--- src/rtl/difficulty_round_ctrl.sv ---
// ============================================================================
// Module   : difficulty_round_ctrl
// Brief    : Latches the difficulty level at game start, then runs NUM_Q timed
//            questions. Provides the question ROM address, a per-question
//            countdown and the running score.
// Revision : 1.0
// ============================================================================
`default_nettype none

module difficulty_round_ctrl #(
    parameter int TICK_DIV   = 50000000,
    parameter int EASY_LIMIT = 15,
    parameter int MED_LIMIT  = 10,
    parameter int HARD_LIMIT = 5,
    parameter int NUM_Q      = 8
) (
    input  logic       clk,
    input  logic       rst,
    input  logic       LoggedIn_easy,
    input  logic       LoggedIn_medium,
    input  logic       LoggedIn_hard,
    input  logic       start,
    input  logic       answer_valid,
    input  logic       answer_correct,
    output logic [4:0] rom_addr,
    output logic [2:0] question_idx,
    output logic [3:0] timer_sec,
    output logic [3:0] score,
    output logic [1:0] level,
    output logic       busy,
    output logic       timeout,
    output logic       level_err,
    output logic       game_over
);

    localparam int             DIV_W      = (TICK_DIV > 1) ? $clog2(TICK_DIV) : 1;
    localparam logic [DIV_W-1:0] c_DIV_LAST = DIV_W'(TICK_DIV - 1);
    localparam logic [2:0]     c_LAST_Q   = 3'(NUM_Q - 1);

    typedef enum logic [1:0] {
        S_IDLE = 2'd0,
        S_ASK  = 2'd1,
        S_NEXT = 2'd2,
        S_DONE = 2'd3
    } state_t;

    state_t           r_state;
    logic [DIV_W-1:0] r_div;

    logic [2:0] w_sel;
    logic       w_onehot;
    logic       w_none;
    logic [1:0] w_new_level;
    logic       w_tick;
    logic       w_last_q;
    logic [2:0] w_idx_inc;

    function automatic logic [3:0] f_limit(input logic [1:0] lv);
        case (lv)
            2'b01:   f_limit = 4'(EASY_LIMIT);
            2'b10:   f_limit = 4'(MED_LIMIT);
            2'b11:   f_limit = 4'(HARD_LIMIT);
            default: f_limit = 4'd0;
        endcase
    endfunction

    function automatic logic [4:0] f_base(input logic [1:0] lv);
        case (lv)
            2'b10:   f_base = 5'd8;
            2'b11:   f_base = 5'd16;
            default: f_base = 5'd0;
        endcase
    endfunction

    assign w_sel     = {LoggedIn_easy, LoggedIn_medium, LoggedIn_hard};
    assign w_onehot  = (w_sel == 3'b100) || (w_sel == 3'b010) || (w_sel == 3'b001);
    assign w_none    = (w_sel == 3'b000);
    assign w_tick    = (r_div == c_DIV_LAST);
    assign w_last_q  = (question_idx == c_LAST_Q);
    assign w_idx_inc = question_idx + 3'd1;

    always_comb begin
        w_new_level = 2'b00;
        case (w_sel)
            3'b100:  w_new_level = 2'b01;
            3'b010:  w_new_level = 2'b10;
            3'b001:  w_new_level = 2'b11;
            default: w_new_level = 2'b00;
        endcase
    end

    always_ff @(posedge clk or posedge rst) begin
        if (rst) begin
            r_state      <= S_IDLE;
            r_div        <= '0;
            rom_addr     <= 5'd0;
            question_idx <= 3'd0;
            timer_sec    <= 4'd0;
            score        <= 4'd0;
            level        <= 2'b00;
            busy         <= 1'b0;
            timeout      <= 1'b0;
            level_err    <= 1'b0;
            game_over    <= 1'b0;
        end else begin
            timeout   <= 1'b0;
            level_err <= 1'b0;
            case (r_state)
                S_IDLE: begin
                    if (start) begin
                        if (w_onehot) begin
                            level        <= w_new_level;
                            question_idx <= 3'd0;
                            score        <= 4'd0;
                            timer_sec    <= f_limit(w_new_level);
                            r_div        <= '0;
                            rom_addr     <= f_base(w_new_level);
                            busy         <= 1'b1;
                            r_state      <= S_ASK;
                        end else begin
                            level_err <= 1'b1;
                        end
                    end
                end

                S_ASK: begin
                    // Logout outranks both a pending answer and a tick.
                    if (w_none) begin
                        r_state      <= S_IDLE;
                        busy         <= 1'b0;
                        score        <= 4'd0;
                        level        <= 2'b00;
                        timer_sec    <= 4'd0;
                        question_idx <= 3'd0;
                        rom_addr     <= 5'd0;
                        r_div        <= '0;
                    end else if (answer_valid) begin
                        score   <= score + {3'b000, answer_correct};
                        r_state <= S_NEXT;
                    end else if (w_tick) begin
                        r_div <= '0;
                        if (timer_sec == 4'd1) begin
                            timer_sec <= 4'd0;
                            timeout   <= 1'b1;
                            r_state   <= S_NEXT;
                        end else begin
                            timer_sec <= timer_sec - 4'd1;
                        end
                    end else begin
                        r_div <= r_div + DIV_W'(1);
                    end
                end

                S_NEXT: begin
                    if (w_none) begin
                        r_state      <= S_IDLE;
                        busy         <= 1'b0;
                        score        <= 4'd0;
                        level        <= 2'b00;
                        timer_sec    <= 4'd0;
                        question_idx <= 3'd0;
                        rom_addr     <= 5'd0;
                        r_div        <= '0;
                    end else if (w_last_q) begin
                        busy      <= 1'b0;
                        game_over <= 1'b1;
                        r_state   <= S_DONE;
                    end else begin
                        question_idx <= w_idx_inc;
                        timer_sec    <= f_limit(level);
                        r_div        <= '0;
                        rom_addr     <= f_base(level) + {2'b00, w_idx_inc};
                        r_state      <= S_ASK;
                    end
                end

                S_DONE: begin
                    // Result stays on display until the player logs out.
                    if (w_none) begin
                        game_over    <= 1'b0;
                        level        <= 2'b00;
                        score        <= 4'd0;
                        question_idx <= 3'd0;
                        timer_sec    <= 4'd0;
                        rom_addr     <= 5'd0;
                        r_state      <= S_IDLE;
                    end
                end

                default: r_state <= S_IDLE;
            endcase
        end
    end

endmodule

`default_nettype wire
--- config.mk ---
export PLATFORM = ihp-sg13g2
export DESIGN_NAME = difficulty_round_ctrl
export DESIGN_NICKNAME = d
export VERILOG_FILES = /design/src/rtl/difficulty_round_ctrl.sv
export SDC_FILE = /design/constraint.sdc
export NUM_CORES = 1
export LEC_CHECK = 0
export BUFFER_PORTS_ARGS = -buffer_cell sg13g2_buf_2
export CAP_MARGIN = 20
export CORE_AREA = 20 20 109 199
export DETAILED_ROUTE_END_ITERATION = 8
export DIE_AREA = 0 0 129 219
export GPL_TIMING_DRIVEN = 0
export PLACE_DENSITY = 0.55
export SLEW_MARGIN = 20
export SYNTH_ARGS = -nofsm -noshare
export SYNTH_HDL_FRONTEND = slang
export SYNTH_SLANG_ARGS = --single-unit
--- constraint.sdc ---
create_clock -name clk -period 1.6 [get_ports clk]
set_input_delay 0.16 -clock clk [delete_from_list [all_inputs] [get_ports clk]]
set_output_delay 0.16 -clock clk [all_outputs]
set_load 0.005 [all_outputs]
==> results of run 1 <==
==> cell families after synthesis <==
logic type / count (synthesis)
flops: 47
buf+inv: 33
simple gates: 162
compound gates: 85
xor+xnor: 5
mux: 11
==> area by class of cell <==
cell class / instances / area share
buffer: 17 / 0.0252
clock buffer: 9 / 0.0342
sequential: 47 / 0.371
timing repair buffer: 75 / 0.111
clock inverter: 1 / 0.000878
inverter: 15 / 0.0132
multi-input combinational: 263 / 0.444
==> layout by cell type, fill, tap and decap left out, types with 8 or more instances in the layout <==
cell,synthesis,layout
buf_2,6,44
a21oi_1,29,29
o21ai_1,38,38
mux2_1,11,11
a21o_1,9,9
or3_1,13,12
and2_1,8,8
nand2_1,26,26
buf_1,9,36
a221oi_1,8,8
nand4_1,13,13
nor2_1,14,14
dfrbpq_1,47,47
nor3_1,20,20
buf_8,0,10
nand3_1,19,19
nand3b_1,9,9
inv_1,15,16
buf_4,3,11
==> power by group through the flow <==
stage	clock (mW)	combinational [mW]	sequential (mW)
after global placement	0	1.34	2.02
after CTS	0.755	1.53	2.00
after detailed placement	0	1.45	2.02
final	0.737	1.57	2.00
after floorplan	0	0.877	1.99
after global routing	0.802	1.71	2.02
==> worst paths after layout <==
kind / startpoint / to / slack, ps / cells after the start
worst max-delay path: r_state[1]$_DFFE_PP0P_ / r_div[4]$_DFFE_PP0P_ / 80 / 9
worst min-delay path: start / level_err$_DFF_PP0_ / 180 / 3
worst max register to register: r_state[1]$_DFFE_PP0P_ / r_div[4]$_DFFE_PP0P_ / 80 / 9
worst min register to register: busy$_DFFE_PP0P_ / busy$_DFFE_PP0P_ / 300 / 2
max in group asynchronous: rst / r_div[4]$_DFFE_PP0P_ / 730 / 5
min in group asynchronous: rst / r_div[9]$_DFFE_PP0P_ / 340 / 3
==> state kept, by name, summed over array words and instances, names as in the netlist <==
| signal | count |
|---|---|
| busy | 1 |
| rom_addr | 2 |
| level | 2 |
| level_err | 1 |
| timeout | 1 |
| score | 4 |
| r_state | 2 |
| question_idx | 3 |
| r_div | 26 |
| game_over | 1 |
| timer_sec | 4 |
==> through the flow <==
step                      power, mW  cell area (um2)  cells  utilization
after floorplan                2.87             5300    343            -
after global placement         3.36             5560    372        0.360
after detailed placement       3.47             5760    399        0.373
after CTS                      4.29             6080    418        0.394
after global routing           4.54             6200    427        0.402
final                          4.31             6200    427        0.402
==> per-layer routing <==
metal | track usage | part of all wire | up-vias | wire length [um]
Metal3 | 0.0771 | 0.35 | 105 | 4480
Metal4 | 0.000644 | 0.060 | 0 | 769
Metal1 | - | - | 1465 | -
Metal2 | 0.190 | 0.59 | 1387 | 7580
Metal5 | 0 | 0 | - | 0
==> worst max-delay path, stage by stage (launching register included) <==
cell,delay [ps]
dfrbpq_1,170
buf_4,70
buf_4,90
or4_1,200
nor2b_1,130
or3_2,230
buf_2,110
buf_2,140
nor4_1,170
a21o_1,100
==> timing repair <==
item,4_1_cts,5_1_grt
setup buffers,9,10
gates resized for setup,10,8
pin swaps,5,4
setup endpoints to repair,37,29
==> key figures, run 1 <==
Run status
  • Outcome: complete, no violations

Synthesis
  • Synthesized area per cell: about 15 um2
  • Cell taking the most area after synthesis: dfrbpq_1
  • Most used DFF post-synth: dfrbpq_1
  • Most common cell in the synthesized netlist: dfrbpq_1
  • Synth warn: 1
  • Multiplexer share of the synthesized area: 0.0377
  • Yosys top cell area share: 0.434
  • Top post-synthesis cells by count: dfrbpq_1, o21ai_1, a21oi_1
  • Cell Area, Synth: 5300 um2
  • Synth cell types: 31
  • #FFs+latches synth: 47
  • Synthesized instance count: 343
  • Simple-gate portion of the synthesized area: 0.308
  • Mapped Nets: 351
  • Seq/Total Area, Yosys: 0.434
  • Compound-Gate Fraction of Synth Area: 0.160
  • Largest family of logic cells by synthesized area: simple AND/OR/NAND/NOR gates
  • Post-synthesis xor/xnor area fraction: 0.0137
  • Synth area leaders: dfrbpq_1, o21ai_1, a21oi_1

Layout
  • # diodes: 0
  • Fill count: between 900 and 1000
  • P&R area growth vs syn: 17.0%
  • Area of the multi-input gates: 2750 um2
  • Final net count: about 440
  • Share of cells above drive strength 1: 0.169
  • Seq. cell area: 2300 um2

Clock tree
  • Clock Tree Buf Depth: 2
  • CTS Sinks: 47
  • Post-CTS Hold Buffers: 0
  • H-Tree Depth: 3
  • CTS buffer count: 9
  • CTS tree: built
  • CTS clk-pin slew, worst paths: about 30 ps
  • Worst-Skew Late Latency: 180 ps
  • Root cell of the clock tree: buf_8

Die
  • Num ports: 30
  • Die height: ~220 um
  • Initial Utilization: 0.343
  • Full die area: 28300 um2
  • Num rows: 46
  • Die W: 129 um
  • Core Area: around 15000 um2
  • Tap Count: 0

Timing
  • Clock Skews: between 4 and 5 ps
  • Final setup fails: 0
  • Worst setup margin: approximately 79 ps
  • Worst slew margin: 0.850
  • Fin crit period: 1520 ps
  • Worst Tran Pin Value: around 380 ps
  • Max Fclk: 657 MHz
  • Fin crit share: 0.951
  • Max-fanout violation count: 0
  • Hold Slack: roughly 180 ps
  • Pins Over Slew Limit: 0
  • Final TNS setup: 0 ps
  • Endpoints failing hold: 0

Global routing
  • Initial antenna violation count: 0
  • First-pass GRT wire length: 19.3 mm
  • Pin count of the biggest net entering global routing: 9
  • Total global-route track usage: 0.0641
  • Number of global-route vias before repair: 2757
  • Grt ovf: 0

Pwr
  • Switching power: 1.34 mW
  • Gate power share: 0.364
  • LEAKAGE: 602 nW
  • Switching part of the total: 0.312
  • VDD IR max: 7920 uV
  • Internal: between 2 and 3 mW
  • Reg power frac: 0.465
  • PwrDens: 695 nW/um2
  • Clock network power share: 0.171

Placement
  • Dpl hpwl: 10.0 mm
  • Dpl ws: -632 ps
  • Gpl congestion: 0.497
  • IO buf count: 29

Drt
  • Vias/cell: 6.93
  • Antenna Nets Post-Route: 0
  • Drt pass-1 iters: 4
  • WL/cell: roughly 30 um
  • Remaining DRCs: 0
  • Routed WL: around 13 mm
  • Detailed Route Iter0 Violations: 285
  • Vias: roughly 3000

Job
  • MaxCap Viol Count: 0

Worst setup path
  • Worst Setup End Kind: flop
  • Worst setup path category: reg -> reg
  • CP required: 1660 ps
  • Setup crit start kind: flop
  • CP max FO: 8
  • Worst EP arrival: 1580 ps

Hold path
  • Worst min path class: in -> reg
No activity file was read; power rests on OpenSTA's default activity.
==> inputs of run 2 (changes only) <==
- CELL_PAD_IN_SITES_DETAIL_PLACEMENT: default -> 0
- CELL_PAD_IN_SITES_GLOBAL_PLACEMENT: default -> 1
- PLACE_DENSITY: 0.55 -> 0.66
==> run 2 against run 1 <==
Compared with the run above: sequential share of layout area is 0.29 points lower; clock skew is 0.67 ps lower; die area unchanged; clock-buffer cell count unchanged; design area is 0.79% higher; utilization increased by 0.32 points; critical path type unchanged; highest routed layer unchanged.
==> key figures, run 2 (same netlist as run 1, synthesis figures left out) <==
Pwr
  • PwrDens: 694 nW/um2
  • LEAKAGE: 596 nW
  • VDD IR max: roughly 11000 uV
  • Final Power: 4.33 mW

Timing
  • Max Fclk: 657 MHz
  • Final setup fails: 0
  • Fin crit period: between 1500 and 2000 ps
  • Max-fanout violation count: 0
  • Worst Tran Pin Value: 368 ps
  • Final TNS setup: 0 ps
  • Fin crit share: 0.951
  • Clock Skews: 4.21 ps
  • RSZ-0062 raised after global routing: yes
  • Worst slew margin: 0.853
  • Pins Over Slew Limit: 0
  • Hold Slack: 173 ps
  • Endpoints failing hold: 0

Drt
  • Remaining DRCs: 0
  • Vias: 2952
  • Routed WL: 12.8 mm
  • Antenna Nets Post-Route: 0
  • WL/cell: 29.8 um
  • Drt pass-1 iters: 4
  • Detailed Route Iter0 Violations: 175
  • Vias/cell: between 6 and 7

Die
  • Num rows: 46
  • Initial Utilization: 0.343
  • Die W: 129 um
  • Die height: 219 um
  • Tap Count: 0
  • Num ports: 30
  • Full die area: 28300 um2
  • Core Area: 15400 um2

Worst setup path
  • Buf/Inv on CP: 4
  • CP Cell Sequence: buf_4 > buf_4 > or4_1 > nor2b_1 > or4_1 > buf_1 > buf_2 > or3_1 > a21oi_1
  • Worst path top cell family by delay: simple AND/OR/NAND/NOR gates
  • CP required: 1650 ps
  • Reg2reg end: r_div[19]$_DFFE_PP0P_
  • Internal reg-to-reg setup slack: around 80 ps
  • Crit-path slowest cell: or4_1
  • Worst Setup SP: r_state[1]$_DFFE_PP0P_
  • Worst EP arrival: approximately 1600 ps
  • Slowest stage delay, CP: 210 ps
  • Worst path depth: 9
  • R2R depth: 9
  • Worst setup path category: reg -> reg
  • Worst Setup End Kind: flop
  • Reg2Reg Launch Point: r_state[1]$_DFFE_PP0P_
  • Setup crit start kind: flop
  • CP max FO: 8
  • CP Capture Point: r_div[19]$_DFFE_PP0P_

Global routing
  • Total global-route track usage: 0.0640
  • Initial antenna violation count: 0
  • First-pass GRT wire length: about 20 mm
  • Grt ovf: 0
  • Pin count of the biggest net entering global routing: 9
  • Number of global-route vias before repair: between 2000 and 3000

Clock tree
  • Clock Tree Buf Depth: 2
  • Post-CTS Hold Buffers: 0
  • CTS tree: built
  • CTS Sinks: 47
  • Root cell of the clock tree: buf_8
  • CTS clk-pin slew, worst paths: 30 ps
  • H-Tree Depth: 3
  • Worst-Skew Late Latency: 180 ps
  • CTS buffer count: 9

Layout
  • Regs by FF count: r_div: 26 flops, score: 4 flops, timer_sec: 4 flops
  • Max reg flops: 26
  • Share of cells above drive strength 1: 0.175
  • # diodes: 0
  • Most flops, register: r_div
  • Final net count: around 440
  • Design area: between 6000 and 7000 um2
  • P&R area growth vs syn: 17.9%
  • Util after Layout: 0.405
  • Most frequent cells in the layout: dfrbpq_1, buf_2, buf_1, o21ai_1, a21oi_1
  • Most common cell after layout, fill and taps aside: dfrbpq_1

Placement
  • Dpl hpwl: about 10 mm
  • Cell area after placement: around 5800 um2
  • Gpl congestion: 0.512
  • IO buf count: 29

Job
  • MaxCap Viol Count: 0

Run status
  • Outcome: complete, no violations

Hold path
  • Worst min path class: in -> reg
-- run 2: cell types whose count changed in the layout (fill, tap and decap cells not counted) --
cell and delta:
buf_1 +3, buf_2 -1, buf_4 -1, buf_8 +1
inv_1 -1, inv_2 +1, nor3_1 -2, nor3_2 +2
nor4_1 -1, nor4_2 +1
-- run 2: per-layer routing --
layer	wire, um	global-route usage	up-vias	share of wire
Metal1	-	-	1474	-
Metal2	7450	0.196	1361	0.58
Metal3	4230	0.0727	117	0.33
Metal5	0	0	-	0
Metal4	1110	0	0	0.087
-- run 2: tightest hold or removal path, cell delays in order --
cell	delay (ps)
buf_2	70
nand3_1	50
a21oi_1	30
-- run 2: power breakdown --
part	internal (mW)	total, mW	switching, mW
clock	0.415	0.726	0.310
combinational	0.707	1.60	0.898
sequential	1.88	2.00	0.125
total	3.00	4.33	1.33
-- run 2: metrics by stage --
step           std cells  worst slack [ps]
2_1_floorplan        343               306
3_3_place_gp         372              -136
3_5_place_dp         399              -626
4_1_cts              418              4.67
5_1_grt              429             -9.35
6_report             429              77.9
-- run 2: final cells by class --
type / instances / area [um2]
fill: 1006 / 9190
multi-input combinational: 263 / 2780
sequential: 47 / 2300
timing repair buffer: 77 / 709
clock buffer: 9 / 212
buffer: 17 / 156
inverter: 15 / 83.5
clock inverter: 1 / 5.44
-- run 2: worst min-delay path by stage --
stage / startpoint / to / slack [ps] / cells past startpoint
3_5_place_dp: busy$_DFFE_PP0P_ / busy$_DFFE_PP0P_ / 290 / 2
2_1_floorplan: start / level_err$_DFF_PP0_ / 250 / 2
4_1_cts: start / level_err$_DFF_PP0_ / 160 / 3
5_1_grt: start / level_err$_DFF_PP0_ / 160 / 3
3_3_place_gp: busy$_DFFE_PP0P_ / busy$_DFFE_PP0P_ / 290 / 2
6_report: start / level_err$_DFF_PP0_ / 170 / 3
-- run 2: timing repair --
item / in CTS / in global routing
endpoints found under the setup margin: 37 / 32
setup buffers: 9 / 12
resized for setup: 16 / 9
pin swaps: 5 / 6
